[config.mk]
export PLATFORM = ihp-sg13g2
export DESIGN_NAME = xadc_pwm_scanner
export DESIGN_NICKNAME = d
export VERILOG_FILES = /design/src/rtl/xadc_pwm_scanner.sv
export SDC_FILE = /design/constraint.sdc
export NUM_CORES = 1
export LEC_CHECK = 0
export ABC_CLOCK_PERIOD_IN_PS = 2780
export BUFFER_PORTS_ARGS = -buffer_cell sg13g2_buf_1
export CORE_MARGIN = 25
export CORE_UTILIZATION = 50
export CTS_BUF_LIST = sg13g2_buf_4 sg13g2_buf_8
export CTS_CLUSTER_DIAMETER = 120
export DETAILED_ROUTE_END_ITERATION = 10
export GPL_ROUTABILITY_DRIVEN = 0
export PLACE_DENSITY_LB_ADDON = 0.05
export SYNTH_ARGS = -nofsm -noshare
export SYNTH_HDL_FRONTEND = slang
export SYNTH_SLANG_ARGS = --single-unit
[constraint.sdc]
create_clock -name clk -period 2.78 [get_ports clk]
set_input_delay 0.417 -clock clk [delete_from_list [all_inputs] [get_ports clk]]
set_output_delay 0.417 -clock clk [all_outputs]
set_load 0.005 [all_outputs]
[src/rtl/xadc_pwm_scanner.sv]
// XADC DRP channel scanner: reads one channel per eoc, averages, and drives
// a per-channel PWM LED whose duty follows the latest averaged result.

module xadc_pwm_lane #(
  parameter int PWM_BITS = 8
)(
  input  logic                clk,
  input  logic                rst,
  input  logic [PWM_BITS-1:0] cnt,
  input  logic [PWM_BITS-1:0] res,
  input  logic                en,
  output logic                led
);
  logic [PWM_BITS-1:0] duty;

  // duty reloads only at the period boundary so a period is never torn
  always_ff @(posedge clk or posedge rst) begin
    if (rst) begin
      duty <= '0;
      led  <= 1'b0;
    end else begin
      if (cnt == '0) duty <= res;
      led <= (cnt < duty) && en;
    end
  end
endmodule

module xadc_pwm_scanner #(
  parameter int                  NUM_CH   = 4,
  parameter logic [7*NUM_CH-1:0] CH_ADDRS = {7'h16, 7'h1F, 7'h17, 7'h1E},
  parameter int                  PWM_BITS = 8,
  parameter int                  AVG_LOG2 = 0,
  parameter int                  TIMEOUT  = 255
)(
  input  logic                clk,
  input  logic                rst,
  input  logic                eoc,
  input  logic                drdy,
  input  logic [15:0]         dout,
  input  logic [NUM_CH-1:0]   ch_en,
  input  logic                err_clr,
  output logic                den,
  output logic                dwe,
  output logic [6:0]          daddr,
  output logic [NUM_CH-1:0]   led,
  output logic                sample_valid,
  output logic [2:0]          sample_ch,
  output logic [PWM_BITS-1:0] sample_data,
  output logic                err_timeout
);
  localparam int AW   = 12 + AVG_LOG2;
  localparam int CW   = AVG_LOG2 + 1;
  localparam int NAVG = 1 << AVG_LOG2;

  typedef enum logic [1:0] {IDLE, REQ, WAIT} state_t;

  state_t                           state;
  logic [2:0]                       idx, nxt;
  logic [AW-1:0]                    acc, sum;
  logic [CW-1:0]                    vcnt, vcnt_n;
  logic [15:0]                      tcnt;
  logic [NUM_CH-1:0][PWM_BITS-1:0]  res;
  logic [PWM_BITS-1:0]              pwm_cnt, avg_top;
  logic                             unused_dout;

  // Nearest enabled channel strictly above cur (wrapping); cur itself only
  // if it is the sole enabled one; hold when nothing is enabled.
  function automatic logic [2:0] next_idx(input logic [2:0] cur, input logic [NUM_CH-1:0] en);
    logic [2:0] r;
    int         best, d;
    r    = cur;
    best = NUM_CH + 1;
    for (int c = 0; c < NUM_CH; c++) begin
      d = (c - int'(cur) + NUM_CH) % NUM_CH;
      if (d == 0) d = NUM_CH;
      if (en[c] && d < best) begin
        best = d;
        r    = 3'(c);
      end
    end
    return r;
  endfunction

  assign dwe         = 1'b0;
  assign unused_dout = ^dout[3:0];
  assign sum         = acc + AW'(dout[15:4]);
  assign vcnt_n      = vcnt + CW'(1);
  assign avg_top     = sum[AVG_LOG2+11 -: PWM_BITS];
  assign nxt         = next_idx(idx, ch_en);

  always_comb begin
    daddr = CH_ADDRS[6:0];
    for (int i = 1; i < NUM_CH; i++)
      if (idx == 3'(i)) daddr = CH_ADDRS[7*i +: 7];
  end

  always_ff @(posedge clk or posedge rst) begin
    if (rst) begin
      state        <= IDLE;
      idx          <= '0;
      acc          <= '0;
      vcnt         <= '0;
      tcnt         <= '0;
      res          <= '0;
      den          <= 1'b0;
      sample_valid <= 1'b0;
      sample_ch    <= '0;
      sample_data  <= '0;
      err_timeout  <= 1'b0;
    end else begin
      den          <= 1'b0;
      sample_valid <= 1'b0;
      if (err_clr) err_timeout <= 1'b0;
      case (state)
        IDLE: if (eoc && |ch_en) begin
          state <= REQ;
          den   <= 1'b1;
        end
        REQ: begin
          state <= WAIT;
          tcnt  <= '0;
        end
        WAIT: if (drdy) begin
          state <= IDLE;
          if (vcnt_n == CW'(NAVG)) begin
            for (int i = 0; i < NUM_CH; i++)
              if (idx == 3'(i)) res[i] <= avg_top;
            sample_valid <= 1'b1;
            sample_ch    <= idx;
            sample_data  <= avg_top;
            acc          <= '0;
            vcnt         <= '0;
            idx          <= nxt;
          end else begin
            acc  <= sum;
            vcnt <= vcnt_n;
          end
        end else if (tcnt == 16'(TIMEOUT - 1)) begin
          // partial average is dropped; set beats a coincident err_clr
          state       <= IDLE;
          err_timeout <= 1'b1;
          acc         <= '0;
          vcnt        <= '0;
          idx         <= nxt;
        end else begin
          tcnt <= tcnt + 16'd1;
        end
        default: state <= IDLE;
      endcase
    end
  end

  always_ff @(posedge clk or posedge rst) begin
    if (rst) pwm_cnt <= '0;
    else     pwm_cnt <= pwm_cnt + PWM_BITS'(1);
  end

  for (genvar g = 0; g < NUM_CH; g++) begin : g_lane
    xadc_pwm_lane #(.PWM_BITS(PWM_BITS)) u_lane (
      .clk (clk),
      .rst (rst),
      .cnt (pwm_cnt),
      .res (res[g]),
      .en  (ch_en[g]),
      .led (led[g])
    );
  end
endmodule
# Word-level counts from Yosys, hierarchy flattened
# Cells that the tools add are included.
# totals
register_bits	124
latch_bits	0
mem_bits_rw	0
romBits	0
in_bits	25
output_inout_bits	26
wordCells	128
memories	0
# op_classes
addsub	12
mul	0
div_mod_pow	0
order_cmp	8
eq_ne	11
shifts	0
muxes	38
bitwise	4
reduce_logical	32
# op_table
operator	count
2-to-1 mux 32 bit	7
logical NOT 32 bit	4
< comparator 32 bit	3
2-to-1 mux 12 bit	3
< comparator 32 x 4 -> 1 bit (second input constant)	1
< comparator 8 bit	4
2-to-1 mux 16 bit	2
one-hot mux 16 bit (2 select lines)	1
2-to-1 mux 3 bit	7
adder 4 x 4 -> 5 bit (second input constant)	4
adder 16 x 1 -> 16 bit (second input constant)	1
equality test 16 x 8 -> 1 bit (second input constant)	1
AND reduction 4 bit	4
2-to-1 mux 7 bit	2
adder 12 bit	1
2-to-1 mux 1 bit	11
logical AND 1 bit	9
AND reduction 3 bit	3
adder 8 x 1 -> 8 bit (second input constant)	1
logical NOT 8 bit	1
OR reduction 2 bit	4
subtractor 1 x 3 -> 4 bit (first input constant)	2
subtractor 2 x 3 -> 4 bit (first input constant)	2
equality test 3 x 2 -> 1 bit (second input constant)	2
other kinds (16)	25

# Longest topological paths before layout
# Gate-level depths: netlist (run 1).
# depth
word_depth	20
mapped_depth	8
depth_no_buf	6

# By module
# Synthesis (run 1) repeated with hierarchy kept, for this count alone.
# hier_totals
hier_cells	463
hier_area_um2	9568.8
# modules_own_cells
mod	n_inst	cells_per_inst	area_each_um2	seq_area_each_um2
xadc_pwm_scanner	1	275	6056.5	3576.2
xadc_pwm_lane	4	47	878.1	440.9

# Least setup slack after synthesis (run 1)
# Ideal clock, no wire load.
# synth_timing
path_kind	reg-to-reg
start	reg tcnt[1]
end	reg tcnt[14]
setup_time_ns	0.129
t_arrival_ns	1.132
t_required_ns	2.651
setup_slack_ns	1.518
path_stages_with_launch	9
path_buffers	2
synth_period_minus_slack_ns	1.262
path_cell_list	dfrbpq_1 > buf_8 > nand3_1 > nor4_2 > a21oi_2 > o21ai_1 > buf_8 > or3_2 > a21oi_2
# synth_via
elab_chain_cells	4
word_cells_on_any_way	7
cone_classes	add/sub: 1; eq/ne: 2; mux: 3; reduce/logical: 1
# synth_lines
element	line_no	text
start, declared	61	logic [15:0] tcnt;
start signal, assigned	146	tcnt <= tcnt + 16'd1;
adder 16 x 1 -> 16 bit	146	
2-to-1 mux 16 bit	138	end else if (tcnt == 16'(TIMEOUT - 1)) begin
2-to-1 mux 16 bit	123	WAIT: if (drdy) begin
one-hot mux 16 bit (2 select lines)	114	case (state)
# Several ways; a longest one is shown, not always the timed one. The select of a mux whose other input is x is not followed.
# A chain may end at the register's enable or synchronous reset.

# Final worst setup path (run 1)
# layout_timing
start	reg tcnt[1]
end	reg tcnt[13]
# Same word-level chain as after synthesis.

==> flow_summary_export.csv, run 1 <==
group,metric,value,unit
status,outcome,"complete, but fails checks",
status,violations,"fanout limit",
timing,fin_setup_tns,0,ns
critical_path,r2r-start,"tcnt[1]$_DFFE_PP0P_",
power_and_ir_drop,leakage,550,nW
timing,setup_violations,0,
power_and_ir_drop,seqPwrFrac,68.1,%
place,portBuffers,35,
clock_tree,post-cts-setup-buffers,0,
die,die_w,187,um
clock_tree,cts_resized,0,
timing,report.final.slew_viol_count,0,
global_routing,use_metal2,15.2,%
synth,yosys_warnings,1,
power_and_ir_drop,ir_worst_vdd,0.00292,V
die,dieHeight,187,um
clock_tree,clk_latency,0.34,ns
place,dp_hpwl,11300,um
job,maxCapViolations,0,
routing,drt_iter0_drc,115,
finish,nets,551,
timing,clock.fmax,0.623,GHz
power_and_ir_drop,swShare,17.7,%
global_routing,grtUsagemetal3,9.38,%
place,place_area,0.00958,mm^2
synth,synth.yosys.seq_area_share,57.2,%
timing,drv_fanout,1,
finish,layout-drive-gt1-share,5.88,%
clock_tree,cts_tree,"built",
critical_path,critPathCapture,"tcnt[13]$_DFFE_PP0P_",
critical_path,cp_max_fo,7,
clock_tree,cts_made_buffers,17,
timing,max_slew_margin,87.4,%
synth,synth_area_per_cell,19.9,um^2
finish,area_growth_syn_to_layout,6.97,%
die,die_area,0.0348,mm^2
routing,dr.pass1.iters,4,
die,initial_utilization,52.0,%
die,rows,35,
finish,stdcell_area,0.00999,mm^2
critical_path,path_class,"reg -> reg",
finish,num-fill-cells,952,
clock_tree,cts.clk_slew.worst_paths,0.04,ns
timing,layout_min_cycle_time,1.61,ns
clock_tree,cts_hold_buffers,0,
routing,routed_via_density,6.41,
die,core,0.0180,mm^2
routing,antenna_left,0,
finish,antenna_cells,0,
timing,worst_slew_pin_slew,0.315,ns
global_routing,busiest_layer,"Metal2",
global_routing,grt_pass1_wl,23500,um
global_routing,grt_pass1_vias,3588,
routing,vias,3376,
global_routing,grt_antenna_before_repair,0,
critical_path,required,3.00,ns
synth,synthesis.area,0.00934,mm^2
power_and_ir_drop,p_int,0.00325,W
clock_tree,cts_root_buf,"buf_4",
synth,synth_cell_types,33,
global_routing,track_usage,5.98,%
timing,fin_skew,0.00632,ns
finish,seq_area,0.00534,mm^2
min_path,min_path_cells,3,
clock_tree,htreeDepth,4,
power_and_ir_drop,clkPwrFrac,20.3,%
synth,syn-instance-count,469,
routing,drc,0,
clock_tree,clkSinkCount,109,
synth,ys_ff_latch,109,
finish,multiInputGateArea,0.00355,mm^2
critical_path,critPathArrivalTime,1.83,ns
clock_tree,cts_buffer_depth,2,
timing,hold_viol,0,
die,pin_count,51,
critical_path,reg2reg_depth,7,
critical_path,start_kind,"flop",
timing,period_share,57.8,%
critical_path,startpoint,"tcnt[1]$_DFFE_PP0P_",
die,nWellTaps,0,
critical_path,regToRegSetupSlack,1.17,ns
routing,wl,14600,um
power_and_ir_drop,power-per-cell-area,395,mW/mm^2
critical_path,timing.rr.end,"tcnt[13]$_DFFE_PP0P_",
power_and_ir_drop,pwr-share-comb,11.6,%
global_routing,grt_overflow,0,
min_path,hold_class,"in -> reg",
global_routing,grt_max_degree,17,
power_and_ir_drop,p_sw,0.000697,W
routing,wire_per_inst,27.7,um
global_routing,metal4_usage,0,%
timing,rsz0062_at_grt,"no",
critical_path,cp-end-kind,"flop",
==> logic make-up (layout without fill, tap and decap cells) <==
logic type	Yosys count	in the layout	synth area share [%]
other cells	2	7	0.155
compound gates	78	78	8.62
xor+xnor	13	13	2.02
buf+inv	61	114	4.64
mux	72	72	14.0
simple gates	134	134	13.4
flops	109	109	57.2
==> flip-flops by register name, indices dropped and copies added, names as in the netlist <==
register,flops
g_lane.u_lane.led,4
sample_ch,2
res,32
sample_data,8
err_timeout,1
den,1
sample_valid,1
tcnt,16
state,2
g_lane.u_lane.duty,32
idx,2
pwm_cnt,8
==> layer usage <==
metal / wire, um / vias up / part of all wire, %
Metal5: 0 / - / 0
Metal4: 259 / 0 / 1.8
Metal3: 6440 / 61 / 44
Metal2: 7890 / 1506 / 54
Metal1: - / 1809 / -
==> Yosys cell counts <==
| library cell | n | area, um^2 |
|---|---|---|
| a21o_1 | 6 | 76.2 |
| a21oi_1 | 16 | 145 |
| a21oi_2 | 6 | 87.1 |
| a221oi_1 | 6 | 87.1 |
| a22oi_1 | 6 | 65.1 |
| and2_1 | 4 | 36.3 |
| and3_1 | 4 | 50.8 |
| and4_1 | 1 | 14.5 |
| buf_1 | 36 | 261 |
| buf_8 | 2 | 47.2 |
| dfrbpq_1 | 109 | 5340 |
| inv_1 | 23 | 125 |
| mux2_1 | 72 | 1310 |
| nand2_1 | 18 | 131 |
| nand2b_1 | 24 | 218 |
| nand3_1 | 15 | 136 |
| nand3b_1 | 1 | 12.7 |
| nand4_1 | 5 | 54.4 |
| nor2_1 | 15 | 109 |
| nor2_2 | 1 | 10.9 |
| nor2b_1 | 16 | 145 |
| nor3_1 | 11 | 99.8 |
| nor4_1 | 8 | 87.1 |
| nor4_2 | 1 | 21.8 |
| o21ai_1 | 38 | 345 |
| or2_1 | 3 | 27.2 |
| or2_2 | 1 | 10.9 |
| or3_2 | 5 | 72.6 |
| or4_1 | 1 | 14.5 |
| tiehi | 1 | 7.26 |
| tielo | 1 | 7.26 |
| xnor2_1 | 8 | 116 |
| xor2_1 | 5 | 72.6 |
==> how the worst min path moves through the flow <==
stage	slack, ns	start	end
global route	0.24	eoc	state[0]$_DFFE_PP0P_
finish	0.25	eoc	state[0]$_DFFE_PP0P_
floorplan	0.27	sample_ch[0]$_DFFE_PP0P_	sample_ch[0]$_DFFE_PP0P_
detailed placement	0.28	err_timeout$_DFF_PP0_	err_timeout$_DFF_PP0_
global placement	0.28	sample_ch[0]$_DFFE_PP0P_	sample_ch[0]$_DFFE_PP0P_
CTS	0.24	eoc	state[0]$_DFFE_PP0P_
==> cell type report <==
| type | instances | area share, % |
|---|---|---|
| Multi-Input combinational cell | 297 | 35.6 |
| Timing Repair Buffer | 71 | 5.16 |
| Clock inverter | 3 | 0.163 |
| Sequential cell | 109 | 53.4 |
| Clock buffer | 17 | 3.92 |
| Inverter | 23 | 1.25 |
| Tie cell | 7 | 0.508 |
==> through the flow <==
step | total power, W | hold WS [ns] | cells | util, % | setup WS [ns]
floorplan | 0.00303 | 0.270 | 474 | - | 0.283
CTS | 0.00398 | 0.237 | 527 | 55.6 | 1.17
detailed placement | 0.00318 | 0.282 | 507 | 53.3 | 1.19
global route | 0.00411 | 0.240 | 527 | 55.6 | 1.04
finish | 0.00395 | 0.250 | 527 | 55.6 | 1.17
global placement | 0.00317 | 0.276 | 507 | 53.3 | 1.18
==> power by group through the flow <==
stage	clock network [W]	registers [W]	logic (W)
3_5_place_dp	0	0.00272	0.000465
5_1_grt	0.000872	0.00272	0.000513
2_1_floorplan	0	0.00267	0.000359
3_3_place_gp	0	0.00271	0.000458
6_report	0.000800	0.00269	0.000458
4_1_cts	0.000821	0.00270	0.000466
==> worst max-delay path, stage by stage (launching register included) <==
cell	delay [ns]
dfrbpq_1	0.25
nand3_1	0.28
nor4_2	0.25
a21oi_2	0.10
o21ai_1	0.21
buf_1	0.20
or3_2	0.14
a21oi_2	0.05
==> placed cells by master, fill, tap and decap left out, types with 16 or more instances in the layout <==
cell	instances
o21ai_1	38
inv_1	26
a21oi_1	16
nor2b_1	16
mux2_1	72
nand2b_1	24
buf_8	16
buf_1	71
nand2_1	18
dfrbpq_1	109
Power figures use the tool's default switching activity.
==> inputs of run 2 (changes only) <==
ABC_AREA = 1   (was not set)
ABC_CLOCK_PERIOD_IN_PS = 1400   (was 2780)
clock period = 1.4 ns   (was 2.78 ns; I/O delays follow)
==> run 2 against run 1 <==
  * The flow still finishes with violations (fanout limit)
  * Power up 100%
  * Utilization rose by 0.72 points
  * Sequential cell count unchanged
  * Maximum frequency up 30%
  * Global-route usage grew 0.29 points
  * Sequential power rose by 100%
  * Worst setup slack worse by 1.0 ns
  * Synthesized area is 3.2% lower
  * Synthesized cell count up 12%
  * Clock skew is 0.0018 ns higher
  * Largest cell class unchanged
==> flow_summary_export.csv, run 2 <==
group,metric,value,unit
synth,synth_comb_area_leader,"simple AND/OR/NAND/NOR gates",
power_and_ir_drop,ir_worst_vdd,0.0126,V
clock_tree,cts_resized,0,
synth,muxShareOfSynthArea,2.61,%
timing,layout_min_cycle_time,1.23,ns
synth,yosysMostFrequentCell,"dfrbpq_1",
clock_tree,htreeDepth,4,
routing,wl_metal3,6670,um
global_routing,grt_antenna_before_repair,0,
routing,wire_per_inst,24.4,um
clock_tree,cts.clk_slew.worst_paths,0.04,ns
finish,num-fill-cells,975,
synth,synth.top_cells.by_area,"dfrbpq_1, o21ai_1, nand2_1",
timing,drv_fanout,1,
synth,synth_ff_type,"dfrbpq_1",
status,violations,"fanout limit",
die,die_area,0.0340,mm^2
clock_tree,clkSinkCount,109,
routing,vias,3551,
synth,ys_ff_latch,109,
critical_path,cp_max_fo,6,
critical_path,required,1.62,ns
power_and_ir_drop,power-per-cell-area,801,mW/mm^2
die,initial_utilization,51.0,%
die,nWellTaps,0,
finish,area_growth_syn_to_layout,10.3,%
timing,finalHoldWorstSlack,0.0437,ns
timing,hold_viol,0,
timing,rsz0062_at_grt,"no",
place,dp_cells,589,
routing,antenna_left,0,
timing,report.final.slew_viol_count,0,
routing,wl,14900,um
global_routing,grt_pass1_wl,24100,um
synth,synth_cell_types,28,
global_routing,grt_overflow,0,
finish,layout_common_cells,"dfrbpq_1, buf_1, nand2_1, inv_1, o21ai_1",
critical_path,cp-end-kind,"flop",
die,die_w,184,um
routing,drc,0,
clock_tree,clk_latency,0.34,ns
routing,routed_via_density,5.83,
timing,fin_setup_tns,0,ns
place,dp_hpwl,11800,um
synth,synth_top_cells_by_count,"dfrbpq_1, nand2_1, inv_1",
finish,antenna_cells,0,
finish,largestRegisters,"g_lane.u_lane.duty x32, res x32, tcnt x16",
critical_path,critPathArrivalTime,1.45,ns
synth,synth-xor-area-share,1.12,%
clock_tree,post-cts-setup-buffers,0,
power_and_ir_drop,leakage,534,nW
min_path,hold_class,"in -> reg",
timing,fin_skew,0.00808,ns
global_routing,grt_pass1_vias,3778,
timing,worst_slew_pin_slew,0.334,ns
finish,final_common_cell,"dfrbpq_1",
global_routing,track_usage,6.27,%
finish,layout-drive-gt1-share,13.1,%
place,portBuffers,35,
routing,dr.pass1.iters,4,
timing,setup_violations,0,
clock_tree,cts_buffer_depth,2,
synth,syn-instance-count,524,
finish,fin_util,56.3,%
synth,synth-simple-area-share,17.0,%
timing,clock.fmax,0.811,GHz
clock_tree,cts_tree,"built",
job,maxCapViolations,0,
global_routing,grt_max_degree,17,
synth,synth.yosys.seq_area_share,59.0,%
routing,wl_metal4,107,um
critical_path,path_class,"reg -> reg",
synth,synth_compound_area_share,12.5,%
die,dieHeight,184,um
finish,final_cells,609,
synth,yosys_warnings,1,
routing,wirelength_metal2,8110,um
critical_path,start_kind,"flop",
routing,drt_iter0_drc,169,
clock_tree,cts_root_buf,"buf_4",
timing,max_slew_margin,86.7,%
synth,synth_top_cell_by_area,"dfrbpq_1",
die,pin_count,51,
clock_tree,cts_made_buffers,17,
clock_tree,cts_hold_buffers,0,
synth,synthesis.area,0.00904,mm^2
finish,nets,633,
die,rows,35,
synth,synth_area_per_cell,17.3,um^2
timing,period_share,88.1,%
die,core,0.0177,mm^2
synth,yosysTopAreaCellShare,59.0,%
status,outcome,"complete, but fails checks",
run 2: cell count changes in the layout (fill, tap and decap cells not counted), moves of 22 or more:
cell,change
inv_1,+35
mux2_1,-59
nand2b_1,-22
nor2_1,+35
nand2_1,+47
a21oi_1,+25
run 2: final cells by class:
type / instances / area (um^2) / share of cell area, %
clock buffer: 17 / 392 / 3.93
clock inverter: 3 / 16.3 / 0.164
inverter: 65 / 374 / 3.75
multi-input combinational: 320 / 3000 / 30.1
sequential: 109 / 5340 / 53.5
tie: 7 / 50.8 / 0.509
timing repair buffer: 88 / 804 / 8.06
run 2: path summary, 6_finish.rpt:
kind	from	end	slack, ns	depth (start not counted)
worst max-delay path	tcnt[0]$_DFFE_PP0P_	tcnt[15]$_DFFE_PP0P_	0.17	8
max in group asynchronous	rst	res[23]$_DFFE_PP0P_	0.86	4
worst max register to register	tcnt[0]$_DFFE_PP0P_	tcnt[15]$_DFFE_PP0P_	0.17	8
worst min register to register	res[20]$_DFFE_PP0P_	g_lane[2].u_lane.duty[4]$_DFFE_PP0P_	0.29	2
worst min-delay path	dout[14]	res[22]$_DFFE_PP0P_	0.04	3
min in group asynchronous	rst	res[8]$_DFFE_PP0P_	0.15	2
run 2: per-layer routing:
layer / vias up / global-route usage, % / part of all wire, %
Metal5: - / 0 / 0
Metal4: 0 / 0 / 0.72
Metal3: 36 / 10.2 / 45
Metal2: 1554 / 15.5 / 54
Metal1: 1961 / - / -
run 2: per-stage QoR:
| stage | worst slack [ns] | total power [W] | cell area, um^2 |
|---|---|---|---|
| final | 0.167 | 0.00799 | 9980 |
| after detailed placement | 0.181 | 0.00648 | 9570 |
| after CTS | 0.164 | 0.00808 | 9980 |
| after floorplan | 0.0276 | 0.00611 | 9080 |
| after global routing | 0.00928 | 0.00836 | 9980 |
| after global placement | 0.209 | 0.00645 | 9570 |
run 2: logic make-up after synthesis:
| logic type | count (synthesis) |
|---|---|
| buffers and inverters | 93 |
| AO/OA/AOI/OAI | 120 |
| AND/OR/NAND/NOR | 180 |
| other | 2 |
| XOR/XNOR | 7 |
| multiplexers | 13 |
| flip-flops | 109 |
run 2: report_power, final:
part           internal (W)  total, W  switching [W]
Combinational      0.000416   0.00100       0.000584
Sequential          0.00516   0.00542       0.000265
Clock              0.000869   0.00157       0.000701
run 2: worst max-delay path, cell delays in order (launching register included):
cell      delay, ns
dfrbpq_1       0.26
nand2_2        0.07
nor2_2         0.10
nand4_1        0.16
nor3_1         0.15
nand4_1        0.16
nand2b_1       0.09
nand2_2        0.07
nor2b_2        0.04
==> inputs of run 3 (changes only) <==
GPL_ROUTABILITY_DRIVEN = not set   (was 0)
HOLD_SLACK_MARGIN = 0.06   (was not set)
==> run 3 against run 2 <==
  * The flow still finishes with violations (fanout limit)
  * Clock skew grew 0.0014 ns
  * Global-route usage is essentially flat
  * Maximum frequency is essentially flat
  * Sequential power is essentially flat
  * Power grew 0.11%
  * Critical path depth is the same
  * Register-to-register slack is essentially flat
  * Wire length is essentially flat
==> flow_summary_export.csv, run 3 (synthesis results as in run 2) <==
group,metric,value,unit
status,outcome,"complete, but fails checks",
status,violations,"fanout limit",
timing,fin_skew,0.00953,ns
power_and_ir_drop,swShare,19.4,%
critical_path,critPathArrivalTime,1.45,ns
clock_tree,cts_buffer_depth,2,
global_routing,grt_max_degree,17,
critical_path,crit_slowest_cell,"dfrbpq_1",
job,maxCapViolations,0,
global_routing,grt_pass1_wl,24200,um
place,gp_congestion,0.488,
clock_tree,cts.clk_slew.worst_paths,0.04,ns
power_and_ir_drop,pwr-share-comb,12.6,%
die,pin_count,51,
finish,layout_common_cells,"dfrbpq_1, buf_1, nand2_1, inv_1, o21ai_1",
critical_path,cp-end-kind,"flop",
routing,dr.pass1.iters,4,
power_and_ir_drop,p_sw,0.00155,W
power_and_ir_drop,ir_worst_vdd,0.00520,V
clock_tree,clk_latency,0.34,ns
routing,wire_per_inst,24.2,um
finish,layout-drive-gt1-share,13.0,%
min_path,hold_class,"in -> reg",
finish,largestRegisters,"g_lane.u_lane.duty x32, res x32, tcnt x16",
clock_tree,cts_root_buf,"buf_4",
place,dp_cells,589,
critical_path,start_kind,"flop",
routing,drc,0,
finish,antenna_cells,0,
die,die_area,0.0340,mm^2
critical_path,cp.buffers_inverters,0,
die,rows,35,
clock_tree,htreeDepth,4,
timing,setup_violations,0,
routing,antenna_left,0,
critical_path,crit_chain,"nand2_2, nor2_2, nand4_1, nor3_1, nand4_1, nand2b_1, nand2_2, nor2b_2",
timing,worst_slew_pin_slew,0.322,ns
routing,routed_via_density,5.80,
die,initial_utilization,51.0,%
timing,finalHoldWorstSlack,0.0796,ns
critical_path,path_class,"reg -> reg",
global_routing,grt_pass1_vias,3788,
critical_path,required,1.62,ns
power_and_ir_drop,p_int,0.00645,W
timing,report.final.slew_viol_count,0,
place,portBuffers,35,
timing,max_slew_margin,87.1,%
power_and_ir_drop,power-per-cell-area,794,mW/mm^2
clock_tree,cts_tree,"built",
power_and_ir_drop,clkPwrFrac,19.7,%
clock_tree,cts_made_buffers,17,
die,die_w,184,um
finish,area_growth_syn_to_layout,11.4,%
global_routing,grt_overflow,0,
die,core,0.0177,mm^2
critical_path,crit_family,"simple AND/OR/NAND/NOR gates",
timing,rsz0062_at_grt,"no",
power_and_ir_drop,seqPwrFrac,67.7,%
die,dieHeight,184,um
finish,final_common_cell,"dfrbpq_1",
timing,layout_min_cycle_time,1.23,ns
power_and_ir_drop,totalPowerFinal,0.00800,W
timing,clock.fmax,0.811,GHz
timing,period_share,88.1,%
finish,nets,639,
routing,vias,3565,
finish,fin_util,56.9,%
critical_path,max_stage_delay,0.26,ns
die,nWellTaps,0,
finish,final_cells,615,
global_routing,grt_antenna_before_repair,0,
power_and_ir_drop,leakage,530,nW
global_routing,track_usage,6.28,%
clock_tree,post-cts-setup-buffers,0,
critical_path,cp_max_fo,6,
routing,wl,14900,um
timing,hold_viol,0,
place,dp_hpwl,11800,um
timing,drv_fanout,1,
clock_tree,clkSinkCount,109,
timing,fin_setup_tns,0,ns
routing,drt_iter0_drc,170,
-- run 3: changes by cell type in the layout (fill, tap and decap cells not counted) --
cell	previous run	this run
dlygate4sd3_1	0	6
-- run 3: tightest hold or removal path: stages --
cell and delay [ns]:
buf_1 0.09, o21ai_1 0.06, a21oi_1 0.03
-- run 3: per-stage QoR --
step,setup WS (ns),cell area (um^2)
after floorplan,0.0276,9080
after global placement,0.209,9570
after detailed placement,0.181,9570
after CTS,0.164,10100
after global routing,0.00928,10100
final,0.167,10100
-- run 3: final cells by class --
| cell class | count | area [um^2] |
|---|---|---|
| Timing Repair Buffer | 94 | 902 |
| Sequential cell | 109 | 5340 |
| Clock inverter | 3 | 16.3 |
| Multi-Input combinational cell | 320 | 3000 |
| Tie cell | 7 | 50.8 |
| Clock buffer | 17 | 392 |
| Inverter | 65 | 374 |
| Fill cell | 969 | 7640 |
-- run 3: path summary, 6_finish.rpt --
check / start / to / slack, ns / cells after the start
min reg2reg: res[2]$_DFFE_PP0P_ / res[2]$_DFFE_PP0P_ / 0.29 / 2
max reg2reg: tcnt[0]$_DFFE_PP0P_ / tcnt[15]$_DFFE_PP0P_ / 0.17 / 8
max in group asynchronous: rst / res[23]$_DFFE_PP0P_ / 0.86 / 4
max: tcnt[0]$_DFFE_PP0P_ / tcnt[15]$_DFFE_PP0P_ / 0.17 / 8
min: ch_en[2] / g_lane[2].u_lane.led$_DFF_PP0_ / 0.08 / 3
min in group asynchronous: rst / res[8]$_DFFE_PP0P_ / 0.14 / 2
-- run 3: routing by layer --
metal	routed length, um	vias to the layer above	share of wire [%]	global-route usage [%]
Metal1	-	1971	-	-
Metal3	6650	37	45	10.2
Metal5	0	-	0	0
Metal4	151	0	1.0	0
Metal2	8080	1557	54	15.5
-- run 3: timing repair --
action / CTS / global route
hold buffers: 5 / 1
endpoints found under the hold margin: 8 / 2
gates resized for setup: 0 / 0
-- run 3: power by group through the flow --
stage | Sequential, W | Clock, W | Combinational, W
after floorplan | 0.00540 | 0 | 0.000715
after global placement | 0.00546 | 0 | 0.000987
after detailed placement | 0.00548 | 0 | 0.00101
after CTS | 0.00543 | 0.00163 | 0.00103
after global routing | 0.00548 | 0.00173 | 0.00116
final | 0.00542 | 0.00157 | 0.00101
